--- src/rtl/exu_muldiv_seq.sv ---
// exu_muldiv_seq: iterative RV M-extension multiply/divide unit with valid/ready handshakes and flush.
// Define EXU_MULDIV_EARLY_EN to let trivial operand cases skip the iteration loop.
module exu_muldiv_seq #(
    parameter int XLEN  = 32,
    parameter int TAG_W = 5
) (
    input  logic             clk,
    input  logic             rst,
    input  logic             in_valid,
    output logic             in_ready,
    input  logic [2:0]       in_op,
    input  logic [XLEN-1:0]  in_src1,
    input  logic [XLEN-1:0]  in_src2,
    input  logic [TAG_W-1:0] in_tag,
    input  logic             flush,
    output logic             out_valid,
    input  logic             out_ready,
    output logic [XLEN-1:0]  out_result,
    output logic [TAG_W-1:0] out_tag,
    output logic             busy
);
    localparam int CW = $clog2(XLEN);
    typedef enum logic [1:0] {IDLE, CALC, FIX, DONE} state_t;

    state_t            state_q, state_d;
    logic [CW-1:0]     cnt_q, cnt_d;
    logic [2:0]        op_q, op_d;
    logic [XLEN-1:0]   opd_q, opd_d, src1_q, src1_d;
    logic [2*XLEN-1:0] acc_q, acc_d;
    logic              neg_q, neg_d, rneg_q, rneg_d, div0_q, div0_d;
    logic              in_ready_q, in_ready_d, out_valid_q, out_valid_d, busy_q, busy_d;
    logic [XLEN-1:0]   out_result_q, out_result_d;
    logic [TAG_W-1:0]  out_tag_q, out_tag_d;

    logic              sgn1, sgn2, s1neg, s2neg, in_div0, early;
    logic [XLEN-1:0]   mag_a, mag_b;
    logic [2*XLEN-1:0] acc_init, mul_next, div_next, prod;
    logic [XLEN:0]     mul_sum, div_sh, div_diff;
    logic [XLEN-1:0]   qv, rv, fix_res;

    assign sgn1     = in_op[2] ? ~in_op[0] : (in_op == 3'd1 || in_op == 3'd2);
    assign sgn2     = in_op[2] ? ~in_op[0] : (in_op == 3'd1);
    assign s1neg    = sgn1 & in_src1[XLEN-1];
    assign s2neg    = sgn2 & in_src2[XLEN-1];
    assign mag_a    = s1neg ? -in_src1 : in_src1;
    assign mag_b    = s2neg ? -in_src2 : in_src2;
    assign in_div0  = in_op[2] & (in_src2 == {XLEN{1'b0}});

`ifdef EXU_MULDIV_EARLY_EN
    localparam logic [XLEN-1:0] MIN_NEG = {1'b1, {(XLEN-1){1'b0}}};
    logic ovf;
    assign ovf   = sgn1 && in_src1 == MIN_NEG && in_src2 == {XLEN{1'b1}};
    assign early = in_op[2] ? (in_div0 || ovf || mag_a < mag_b)
                            : (in_src1 == {XLEN{1'b0}} || in_src2 == {XLEN{1'b0}});
`else
    assign early = 1'b0;
`endif

    // Early-out cases preload the accumulator with the final magnitudes so FIX stays generic.
    assign acc_init = in_op[2] ? ((early && mag_a < mag_b) ? {mag_a, {XLEN{1'b0}}} : {{XLEN{1'b0}}, mag_a})
                               : (early ? {2*XLEN{1'b0}} : {{XLEN{1'b0}}, mag_b});

    assign mul_sum  = {1'b0, acc_q[2*XLEN-1:XLEN]} + (acc_q[0] ? {1'b0, opd_q} : {(XLEN+1){1'b0}});
    assign mul_next = {mul_sum, acc_q[XLEN-1:1]};
    assign div_sh   = acc_q[2*XLEN-1:XLEN-1];
    assign div_diff = div_sh - {1'b0, opd_q};
    assign div_next = {div_diff[XLEN] ? div_sh[XLEN-1:0] : div_diff[XLEN-1:0], acc_q[XLEN-2:0], ~div_diff[XLEN]};

    assign prod    = neg_q ? -acc_q : acc_q;
    assign qv      = div0_q ? {XLEN{1'b1}} : (neg_q ? -acc_q[XLEN-1:0] : acc_q[XLEN-1:0]);
    assign rv      = div0_q ? src1_q : (rneg_q ? -acc_q[2*XLEN-1:XLEN] : acc_q[2*XLEN-1:XLEN]);
    assign fix_res = op_q[2] ? (op_q[1] ? rv : qv)
                             : (op_q == 3'd0 ? prod[XLEN-1:0] : prod[2*XLEN-1:XLEN]);

    always_comb begin
        state_d      = state_q;
        cnt_d        = cnt_q;
        op_d         = op_q;
        opd_d        = opd_q;
        src1_d       = src1_q;
        acc_d        = acc_q;
        neg_d        = neg_q;
        rneg_d       = rneg_q;
        div0_d       = div0_q;
        out_result_d = out_result_q;
        out_tag_d    = out_tag_q;
        if (flush) begin
            state_d = IDLE;
        end else if (state_q == IDLE && in_valid && in_ready_q) begin
            state_d   = early ? FIX : CALC;
            cnt_d     = '0;
            op_d      = in_op;
            opd_d     = in_op[2] ? mag_b : mag_a;
            src1_d    = in_src1;
            acc_d     = acc_init;
            neg_d     = s1neg ^ s2neg;
            rneg_d    = s1neg;
            div0_d    = in_div0;
            out_tag_d = in_tag;
        end else if (state_q == CALC) begin
            acc_d = op_q[2] ? div_next : mul_next;
            cnt_d = cnt_q + 1'b1;
            state_d = (cnt_q == CW'(XLEN-1)) ? FIX : CALC;
        end else if (state_q == FIX) begin
            out_result_d = fix_res;
            state_d      = DONE;
        end else if (state_q == DONE && out_ready) begin
            state_d = IDLE;
        end
        in_ready_d  = state_d == IDLE;
        out_valid_d = state_d == DONE;
        busy_d      = state_d == CALC || state_d == DONE;
    end

    always_ff @(posedge clk or posedge rst) begin
        if (rst) begin
            state_q      <= IDLE;
            cnt_q        <= '0;
            op_q         <= '0;
            opd_q        <= '0;
            src1_q       <= '0;
            acc_q        <= '0;
            neg_q        <= 1'b0;
            rneg_q       <= 1'b0;
            div0_q       <= 1'b0;
            in_ready_q   <= 1'b1;
            out_valid_q  <= 1'b0;
            busy_q       <= 1'b0;
            out_result_q <= '0;
            out_tag_q    <= '0;
        end else begin
            state_q      <= state_d;
            cnt_q        <= cnt_d;
            op_q         <= op_d;
            opd_q        <= opd_d;
            src1_q       <= src1_d;
            acc_q        <= acc_d;
            neg_q        <= neg_d;
            rneg_q       <= rneg_d;
            div0_q       <= div0_d;
            in_ready_q   <= in_ready_d;
            out_valid_q  <= out_valid_d;
            busy_q       <= busy_d;
            out_result_q <= out_result_d;
            out_tag_q    <= out_tag_d;
        end
    end

    assign in_ready   = in_ready_q;
    assign out_valid  = out_valid_q;
    assign busy       = busy_q;
    assign out_result = out_result_q;
    assign out_tag    = out_tag_q;
endmodule

--- config.mk ---
export PLATFORM = asap7
export DESIGN_NAME = exu_muldiv_seq
export DESIGN_NICKNAME = d
export VERILOG_FILES = /design/src/rtl/exu_muldiv_seq.sv
export SDC_FILE = /design/constraint.sdc
export NUM_CORES = 1
export LEC_CHECK = 0
export BUFFER_PORTS_ARGS = -buffer_cell BUFx2_ASAP7_75t_R
export CORE_UTILIZATION = 34
export CORNER = BC
export DETAILED_ROUTE_END_ITERATION = 6
export SYNTH_ARGS = -nofsm -noshare
export SYNTH_HDL_FRONTEND = slang
export SYNTH_SLANG_ARGS = --single-unit
--- constraint.sdc ---
# times in ps, capacitances in fF
create_clock -name clk -period 560 [get_ports clk]
set_clock_uncertainty 15 [all_clocks]
set_input_delay 84 -clock clk [delete_from_list [all_inputs] [get_ports clk]]
set_output_delay 84 -clock clk [all_outputs]
set_load 5 [all_outputs]
=== Yosys cells after proc, flatten, opt, wreduce, memory -nomap -nowiden ===
Cells that the tools add are included.
W data, S select, Z words.

* Flip-flop bits (word level): 181
* Logic and storage cells: 79
* Input bits: 77
* Output and inout port bits: 40

* Add/subtract/negate cells: 8
* Bitwise operators: 9
* Multiplexer cells: 27
* Eq/ne operators: 8
* Reductions and logical operators: 13

{| class="wikitable"
|+ Operators by type and width
! cell !! number
|-
| $mux W32 || 13
|-
| $mux W64 || 4
|-
| $neg A32 Y32 || 4
|-
| $neg A64 Y64 || 1
|-
| $add A32 B32 Y33 || 1
|-
| $sub A33 B32 Y33 || 1
|-
| $logic_not A32 Y1 || 1
|-
| $mux W2 || 6
|-
| $mux W5 || 2
|-
| $eq A2 B2 Y1 const B || 3
|-
| $add A5 B1 Y5 const B || 1
|-
| $eq A5 B5 Y1 const B || 1
|-
| $not A1 Y1 || 5
|-
| $eq A2 B1 Y1 const B || 2
|-
| $logic_not A2 Y1 || 2
|-
| $reduce_and A2 Y1 || 2
|-
| $reduce_and A4 Y1 || 1
|-
| $and A1 B1 Y1 || 3
|-
| $eq A3 B1 Y1 const B || 1
|-
| $eq A3 B2 Y1 const B || 1
|-
| $logic_and A1 B1 Y1 || 3
|-
| $logic_not A3 Y1 || 1
|-
| $logic_or A1 B1 Y1 || 2
|-
| $mux W1 || 2
|-
| other kinds (2) || 2
|}

=== Depth between registers and ports, before layout ===
Gate-level depths: netlist of run 1.

* Depth in word-level cells: 9
* Gate-level depth with buffers: 18
* Depth with buffers taken out: 12

=== Worst setup path after synthesis of run 1 ===
Ideal clock, no wire load.

* Kind: register -> register
* From: register acc_q[0]
* To: register acc_q[55]
* Library setup time: 14.9 ps
* Stages on the path, launching flop included: 19
* Clock period less this slack: 486.2 ps
* Data required time: 530.1 ps
* Path buffers: 7
* Path slack: 73.8 ps
* Arrival time: 456.3 ps
* Cells stage by stage: DFFASRHQNx1 > BUFx2 > BUFx2 > BUFx2 > BUFx2 > BUFx2 > BUFx2 > BUFx2 > OR2x2 > FAx1 > AND2x2 > MAJx2 > AO22x1 > AOI221x1 > OA22x2 > OA21x2 > OA22x2 > XNOR2x2 > AO221x1

* Longest elaborated chain between the ends: 5

{| class="wikitable"
|+ RTL lines
! what !! RTL line !! RTL
|-
| start: declaration || 29 || <nowiki>logic [2*XLEN-1:0] acc_q, acc_d;</nowiki>
|-
| start signal: assignment || 122 || <nowiki>acc_q <= '0;</nowiki>
|-
| start signal: assignment || 137 || <nowiki>acc_q <= acc_d;</nowiki>
|-
| $mux W32 || 63 || <nowiki>assign mul_sum = {1'b0, acc_q[2*XLEN-1:XLEN]} + (acc_q[0] ? {1'b0, opd_q} : {(XLEN+1){1'b0}});</nowiki>
|-
| $add A32 B32 Y33 || 63 ||
|-
| $mux W64 || 101 || <nowiki>acc_d = op_q[2] ? div_next : mul_next;</nowiki>
|-
| $mux W64 || 100 || <nowiki>end else if (state_q == CALC) begin</nowiki>
|-
| $mux W64 || 89 || <nowiki>end else if (state_q == IDLE && in_valid && in_ready_q) begin</nowiki>
|}

No other way between the ends. The select of a mux whose other input is x is not followed.
A chain may end at the register's enable or synchronous reset.

=== Final worst setup path of run 1 ===
* From: register acc_q[0]
* To: register acc_q[60]

Same word-level chain as after synthesis.

==> results of run 1 <==
## routing by layer
metal  global-route usage  part of all wire
M2                  0.260              0.37
M3                  0.224              0.49
M4                 0.0308              0.11
M5                 0.0247             0.028
M6                      0                 0
M7                      0                 0
## critical path: stages (launching register included)
cell         delay [ps]
DFFASRHQNx1          50
BUFx6f               27
OR4x1                69
AO33x2               33
OR3x1                22
OA221x2              26
OA22x2               25
OA211x2              25
XNOR2x2              21
OA21x2               15
AO32x1               18
## state kept, by name, summed over array words and instances (netlist names)
name	count
acc_q	64
cnt_q	5
div0_q	1
in_ready	1
neg_q	1
op_q	3
opd_q	32
out_result	32
out_tag	5
out_valid	1
rneg_q	1
src1_q	32
state_q	2
## worst max-delay path by stage
stage / end / slack, ps / depth (start not counted)
after floorplan: acc_q[55]$_DFFE_PP0P_ / 74 / 18
after global placement: opd_q[31]$_DFFE_PP0P_ / 120 / 11
after detailed placement: acc_q[30]$_DFFE_PP0P_ / 118 / 11
after CTS: acc_q[47]$_DFFE_PP0P_ / 113 / 10
after global routing: acc_q[47]$_DFFE_PP0P_ / 95 / 10
final: acc_q[60]$_DFFE_PP0P_ / 79 / 10
## area by class of cell
| type | instances | area, sq um | share of cell area |
|---|---|---|---|
| Inverter | 160 | 7.04 | 0.0219 |
| Tie cell | 180 | 7.87 | 0.0244 |
| Multi-Input combinational cell | 1903 | 210 | 0.651 |
| Clock inverter | 13 | 3.22 | 0.0100 |
| Timing Repair Buffer | 159 | 12.6 | 0.0390 |
| Clock buffer | 19 | 5.66 | 0.0176 |
| Sequential cell | 180 | 68.2 | 0.212 |
| Tap cell | 273 | 7.96 | 0.0247 |
## Yosys cell counts (6+ instances only)
| cell | count | area, sq um |
|---|---|---|
| XNOR2x2 | 264 | 42.3 |
| AO21x1 | 254 | 22.2 |
| BUFx2 | 200 | 14.6 |
| DFFASRHQNx1 | 180 | 68.2 |
| OA21x2 | 163 | 16.6 |
| INVx1 | 160 | 7.00 |
| NAND2x1 | 157 | 13.7 |
| AND2x2 | 147 | 12.9 |
| AND3x1 | 141 | 12.3 |
| NOR2x1 | 116 | 10.1 |
| OA211x2 | 108 | 12.6 |
| OR3x1 | 107 | 9.36 |
| OR2x2 | 58 | 5.07 |
| AO221x1 | 46 | 6.71 |
| MAJx2 | 37 | 4.86 |
| OR4x1 | 36 | 3.67 |
| AOI21x1 | 34 | 3.97 |
| AND4x1 | 33 | 3.37 |
| XOR2x2 | 33 | 5.29 |
| OAI21x1 | 26 | 3.03 |
| OR5x1 | 22 | 2.57 |
| AO222x2 | 16 | 2.80 |
| AO32x1 | 16 | 1.87 |
| AO22x1 | 14 | 1.84 |
| AND5x1 | 11 | 1.28 |
| OA22x2 | 11 | 1.60 |
| OAI22x1 | 10 | 1.46 |
| AOI211x1 | 9 | 1.57 |
| AO31x2 | 6 | 1.40 |
| NOR3x1 | 6 | 0.962 |
## power by group through the flow
stage	logic (mW)	clock network, mW	registers (mW)
3_5_place_dp	3.71	0	0.957
4_1_cts	3.72	0.585	0.947
5_1_grt	3.88	0.599	0.965
3_3_place_gp	3.70	0	0.955
6_report	3.79	0.580	0.954
2_1_floorplan	3.43	0	0.788
## logic make-up (layout without fill, tap and decap cells)
logic type | after synthesis | after routing | share of synthesized area
simple gates | 837 | 837 | 0.253
xor+xnor | 297 | 297 | 0.159
buf+inv | 361 | 351 | 0.0723
fa+ha+maj | 39 | 39 | 0.0176
other cells | 1 | 180 | 0.000146
flops | 180 | 180 | 0.228
compound gates | 730 | 730 | 0.270
## through the flow
stage | power [mW] | area (sq um)
3_5_place_dp | 4.67 | 313
3_3_place_gp | 4.65 | 313
2_1_floorplan | 4.22 | 307
5_1_grt | 5.44 | 322
4_1_cts | 5.26 | 322
6_report | 5.32 | 322
==> metrics.cfg, run 1 <==
[placement]
place_hpwl_um=7240
globalplace.congestion=0.619
pre_cts_slack_ps=118
placed_cells=2855
port_buffers=116

[power]
p_int_mw=3.01
vdd_drop_max_mv=4.77
power.density_nw_per_um2=16500
power_frac_seq=0.179
switching_share=0.435
clockPowerShare=0.109
combPwrFrac=0.712
p_leak_nw=206
power.switching_mw=2.32

[floorplan]
initial_core_util=0.343
core_area_sq_um=872
die_area_sq_um=1000
die_w_um=31.7
die-height_um=31.7
std_cell_rows=109
num_io_pins=117

[drt]
detail_route.first_pass.iterations=5
route.vias.total=25300
routed_wl_um=9530
dr_wl_m3_um=4660
viasPerCell=8.77
wl_m4_um=1080
drtAntennaViolNets=0
m2_length_um=3520
wl_per_cell_um=3.30
drtIter0Drc=731
drcViolationCount=0

[sta]
min_period_ps=481
setup_viol=0
rsz0062_at_grt=no
fmax_mhz=2080
timing.hold.ws_ps=16.7
hold_viol_final=0
setup_slack_ps=78.9
tightest_slew_ps=407
finalSetupTns_ps=0
final.period_utilization=0.859
relSlewSlack=-0.273
drv_slew=63

[layout]
final_cell_mix=XNOR2x2 (264), AO21x1 (254), DFFASRHQNx1 (180), TIEHIx1 (180), OA21x2 (163)
fin_nets=2680
drive_above_1_share=0.402
final_common_cell=XNOR2x2
n_fill_cell=4268
fin_cells=2887
diodes=0
post-route-util=0.369
area_delta_synth_final_pct=7.57

[synth]
ys.warnings.count=1
ys_async_sr_fraction=1.00
syn_inst=2445
ys.flop_type=DFFASRHQNx1
synth_seq_cells=180
ys_seq_area_frac=0.228
synth_area_sq_um=300
synth_cell_type_count=42
syn_avg_cell_area_sq_um=0.123

[worst_setup_path]
cp-end-kind=flip-flop
critPathArrivalTime_ps=514
ff2ff_path_depth=10
worstReg2RegEnd=acc_q[60]$_DFFE_PP0P_
cp-start-kind=flip-flop
r2r_setup_slack_ps=79
critPathLaunch=acc_q[0]$_DFFE_PP0P_
setup.worst_path.class=flip-flop to flip-flop
path_max_fanout=104
reg2reg_from=acc_q[0]$_DFFE_PP0P_
required_ps=593

[cts]
clk_latency_ps=67
htreeDepth=4
numClockSinks=180
postCtsSetupBuffers=0
clk_path_buf_depth=2
cts-root-buf=BUFx8
tritoncts=built
clk_pin_slew_ps=16
cts_buffers=17
cts_resized=0
cts_hold_buf=0

[hold_path]
hold_path.class=input port to flip-flop
min_to=out_tag[4]$_DFFE_PP0P_
holdPathStages=2
min-delay-start=in_tag[4]

[run_status]
violations=max-slew violations
status=complete, but fails checks

[grt]
grt_start_max_net_pins=105
grt_pass1_vias=21500
overflow=0
grt_usage=0.111
grt_pass1_wl_um=13600

[flow_run]
drv_cap=0

Note: power is estimated with default switching activity, not from simulation.
==> inputs of run 2 (changes only) <==
Settings changed: CELL_PAD_IN_SITES_DETAIL_PLACEMENT set to 1, CELL_PAD_IN_SITES_GLOBAL_PLACEMENT set to 2, PLACE_DENSITY_LB_ADDON set to 0.1.
==> metrics.cfg, run 2 (synthesis gave the netlist of run 1 again) <==
[hold_path]
holdPathStages=2
min_to=src1_q[16]$_DFFE_PP0P_
min-delay-start=in_src1[16]
hold_path.class=input port to flip-flop

[grt]
grt_usage=0.125
overflow=0
grt_start_max_net_pins=106
grt_pass1_wl_um=14900
grt_pass1_vias=21800

[power]
clockPowerShare=0.113
power_frac_seq=0.174
p_leak_nw=208
p_int_mw=3.00
power.switching_mw=2.35
switching_share=0.439
power.density_nw_per_um2=16500
combPwrFrac=0.714
vdd_drop_max_mv=5.27

[drt]
wl_m4_um=642
routed_wl_um=10600
drcViolationCount=0
wl_per_cell_um=3.65
detail_route.first_pass.iterations=5
drtIter0Drc=561
route.vias.total=24900
viasPerCell=8.59
dr_wl_m3_um=5490
m2_length_um=4320
drtAntennaViolNets=0

[sta]
timing.hold.ws_ps=13.2
rsz0062_at_grt=no
fmax_mhz=2280
setup_viol=0
hold_viol_final=0
finalSetupTns_ps=0
final.period_utilization=0.782
drv_slew=0
relSlewSlack=0.107
tightest_slew_ps=286
min_period_ps=438

[cts]
cts_buffers=17
postCtsSetupBuffers=0
cts_hold_buf=0
clk_pin_slew_ps=15
clk_path_buf_depth=2
tritoncts=built
cts_resized=0
clk_latency_ps=73
cts-root-buf=BUFx8
numClockSinks=180
htreeDepth=4

[layout]
regMostFlops=acc_q
largest_reg_flops=64
area_delta_synth_final_pct=8.39
diodes=0
drive_above_1_share=0.405
fin_nets=2695
fin_cells=2902
final_cell_mix=XNOR2x2 (264), AO21x1 (254), DFFASRHQNx1 (180), TIEHIx1 (180), OA21x2 (163)
final_common_cell=XNOR2x2

[run_status]
status=finished, final reports clean

[placement]
port_buffers=116
globalplace.congestion=0.596
place_hpwl_um=8160
placed_cells=2870

[floorplan]
core_area_sq_um=872
num_io_pins=117
std_cell_rows=109
die-height_um=31.7
die_area_sq_um=1000
initial_core_util=0.343
die_w_um=31.7

[worst_setup_path]
path_max_fanout=105
worstReg2RegEnd=acc_q[60]$_DFFE_PP0P_
crit_path_frequent_cell=OA221x2
r2r_setup_slack_ps=122
required_ps=595
cp-end-kind=flip-flop
worstPathCellList=BUFx6f > NOR3x1 > OR4x1 > AO31x2 > OA221x2 > OA221x2 > OA22x2 > OA211x2 > XNOR2x2 > OA21x2 > AO32x1
setup.worst_path.class=flip-flop to flip-flop
reg2reg_from=acc_q[0]$_DFFE_PP0P_
critPathArrivalTime_ps=473
cp-start-kind=flip-flop
cp_slowest_cell=DFFASRHQNx1
max_stage_delay_ps=46
ff2ff_path_depth=11

[flow_run]
drv_cap=0

run 2: worst max-delay path by stage:
| stage | from | to | depth (start not counted) |
|---|---|---|---|
| floorplan | acc_q[0]$_DFFE_PP0P_ | acc_q[55]$_DFFE_PP0P_ | 18 |
| global placement | in_src1[0] | opd_q[31]$_DFFE_PP0P_ | 11 |
| detailed placement | in_src1[0] | opd_q[31]$_DFFE_PP0P_ | 11 |
| CTS | acc_q[0]$_DFFE_PP0P_ | acc_q[61]$_DFFE_PP0P_ | 12 |
| global route | acc_q[32]$_DFFE_PP0P_ | acc_q[39]$_DFFE_PP0P_ | 11 |
| finish | acc_q[0]$_DFFE_PP0P_ | acc_q[60]$_DFFE_PP0P_ | 11 |
run 2: critical path, delay by kind of cell (launching register included):
kind,cells,cell delay (ps)
AND/OR/NAND/NOR,2,83
buffers and inverters,1,30
XOR/XNOR,1,21
flip-flops,1,46
AO/OA/AOI/OAI,7,158
run 2: layer usage:
metal,track usage,share of wire,vias to the layer above
M7,0,0,-
M6,0,0.00019,2
M5,0.0177,0.014,7
M4,0.0238,0.061,115
M3,0.269,0.52,1157
M2,0.291,0.41,14900
M1,-,-,8768
run 2: power by group through the flow:
stage	registers, mW	clock network (mW)	logic [mW]
floorplan	0.788	0	3.43
global placement	0.938	0	3.77
detailed placement	0.940	0	3.78
CTS	0.929	0.607	3.79
global route	0.944	0.626	3.94
finish	0.928	0.604	3.81
run 2: layout make-up:
cell class                      instances  area, sq um
Clock buffer                           17         5.31
Clock inverter                         15         4.62
Fill cell                            5323          548
Inverter                              160         7.04
Multi-Input combinational cell       1903          210
Sequential cell                       180         68.2
Tap cell                              273         7.96
Tie cell                              180         7.87
Timing Repair Buffer                  174         14.0
run 2: through the flow:
stage	instance area, sq um	utilization	power, mW	worst slack (ps)
finish	325	0.372	5.35	122
global route	325	0.372	5.51	120
CTS	325	0.372	5.33	130
detailed placement	315	0.361	4.72	120
global placement	315	0.361	4.71	119
floorplan	307	-	4.22	73.8
==> inputs of run 3 (changes only) <==
Clock period 560 ps to 365 ps, I/O delays scaled along.
==> metrics.cfg, run 3 (synthesis gave the netlist of run 1 again) <==
[run_status]
status=complete, but fails checks
violations=negative setup slack

[cts]
clk_pin_slew_ps=14
tritoncts=built
numClockSinks=180
cts-root-buf=BUFx8
htreeDepth=4
cts_buffers=17
clk_path_buf_depth=2
clk_latency_ps=67

[grt]
grt_pass1_wl_um=15400
overflow=0
grt_start_max_net_pins=102
grt_pass1_vias=23100
grt_usage=0.129

[drt]
wl_m4_um=780
detail_route.first_pass.iterations=6
drcViolationCount=0
route.vias.total=25900
dr_wl_m3_um=5540
viasPerCell=8.30
drtAntennaViolNets=0
drtIter0Drc=560
m2_length_um=4480
routed_wl_um=11000
wl_per_cell_um=3.53

[power]
vdd_drop_max_mv=7.41
power_frac_seq=0.151
power.switching_mw=3.70
switching_share=0.431
p_int_mw=4.89
power.density_nw_per_um2=24900
p_leak_nw=227
clockPowerShare=0.102
combPwrFrac=0.747

[placement]
port_buffers=116
placed_cells=3016
globalplace.congestion=0.598
place_hpwl_um=8690

[layout]
largest_reg_flops=64
fin_cells=3123
diodes=0
area_delta_synth_final_pct=15.0
fin_nets=2916
final_common_cell=XNOR2x2
regMostFlops=acc_q
final_cell_mix=XNOR2x2 (264), AO21x1 (254), BUFx3 (188), DFFASRHQNx1 (180), TIEHIx1 (180)
ff_latch_area_sq_um=68.2
n_fill_cell=5524
drive_above_1_share=0.453
multi_input_area_sq_um=210

[floorplan]
die_area_sq_um=1000
initial_core_util=0.343
num_io_pins=117
std_cell_rows=109
core_area_sq_um=872
die-height_um=31.7
die_w_um=31.7

[sta]
min_period_ps=366
drv_slew=0
rsz0062_at_grt=yes
tightest_slew_ps=280
hold_viol_final=0
setup_viol=1
relSlewSlack=0.126
fmax_mhz=2730
timing.hold.ws_ps=7.47
setup_slack_ps=-0.819
final.period_utilization=1.00
finalSetupTns_ps=-0.819

[worst_setup_path]
required_ps=397
cp-start-kind=flip-flop
path_max_fanout=21
setup.worst_path.class=flip-flop to flip-flop
critPathArrivalTime_ps=398
cp-end-kind=flip-flop

[flow_run]
drv_cap=0

[hold_path]
hold_path.class=input port to flip-flop

[run 3: cell types whose count changed in the layout (fill, tap and decap cells not counted), moves of 2 or more]
| cell | change |
|---|---|
| BUFx12f | +2 |
| INVx11 | -2 |
| BUFx3 | +136 |
| BUFx2 | +63 |
| CKINVDCx11 | -2 |
| CKINVDCx8 | +2 |
| BUFx6f | +18 |
| INVx5 | +2 |
[run 3: path summary, 6_finish.rpt]
kind / from / endpoint / slack [ps] / cells after the start
max: acc_q[0]$_DFFE_PP0P_ / acc_q[62]$_DFFE_PP0P_ / -0.8 / 12
min: in_src1[27] / src1_q[27]$_DFFE_PP0P_ / 7 / 3
max reg2reg: acc_q[0]$_DFFE_PP0P_ / acc_q[62]$_DFFE_PP0P_ / -0.8 / 12
min reg2reg: out_result[2]$_DFFE_PP0P_ / out_result[2]$_DFFE_PP0P_ / 24 / 1
max in group asynchronous: rst / out_result[6]$_DFFE_PP0P_ / 199 / 7
min in group asynchronous: rst / out_tag[4]$_DFFE_PP0P_ / 15 / 5
[run 3: cell type report]
class                   instances  share of cell area
flip-flops and latches        180               0.198
clock inverters                15              0.0118
multi-input cells            1903               0.610
clock buffers                  17              0.0154
repair buffers                395              0.0988
tie cells                     180              0.0229
well taps                     273              0.0231
inverters                     160              0.0204
[run 3: metal layers]
layer | share of wire | GRT usage
M2 | 0.41 | 0.303
M3 | 0.50 | 0.272
M4 | 0.071 | 0.0271
M5 | 0.020 | 0.0227
M6 | 0 | 0
M7 | 0 | 0
[run 3: worst max-delay path, cell delays in order (launching register included)]
cell         delay (ps)
DFFASRHQNx1          50
BUFx3                21
BUFx12f              15
BUFx12f              21
OR4x1                29
AO33x2               30
OR3x1                22
OA211x2              33
OA211x2              27
OA21x2               19
XOR2x2               19
NAND2x1               7
AO32x1               23
[run 3: what timing repair did]
action,4_1_cts,5_1_grt
setup endpoints to repair,5,19
setup buffers,2,7
pin swaps,2,20
endpoints found under the hold margin,54,5
hold buffers,62,1
cloned,0,2
resized for setup,6,8
[run 3: metrics by stage]
step           utilization  cell area, sq um  power, mW  worst slack (ps)
2_1_floorplan            -               309       6.53             -38.6
3_3_place_gp         0.377               329       7.56             -11.6
3_5_place_dp         0.377               329       7.60             -14.3
4_1_cts              0.393               343       8.52            -0.264
5_1_grt              0.395               345       8.86             -6.67
6_report             0.395               345       8.60            -0.819
[run 3: power by group through the flow]
stage	Combinational, mW	Sequential (mW)	Clock [mW]
final	6.42	1.30	0.878
after global placement	6.25	1.31	0
after floorplan	5.32	1.21	0
after CTS	6.34	1.30	0.890
after detailed placement	6.28	1.32	0
after global routing	6.64	1.31	0.914
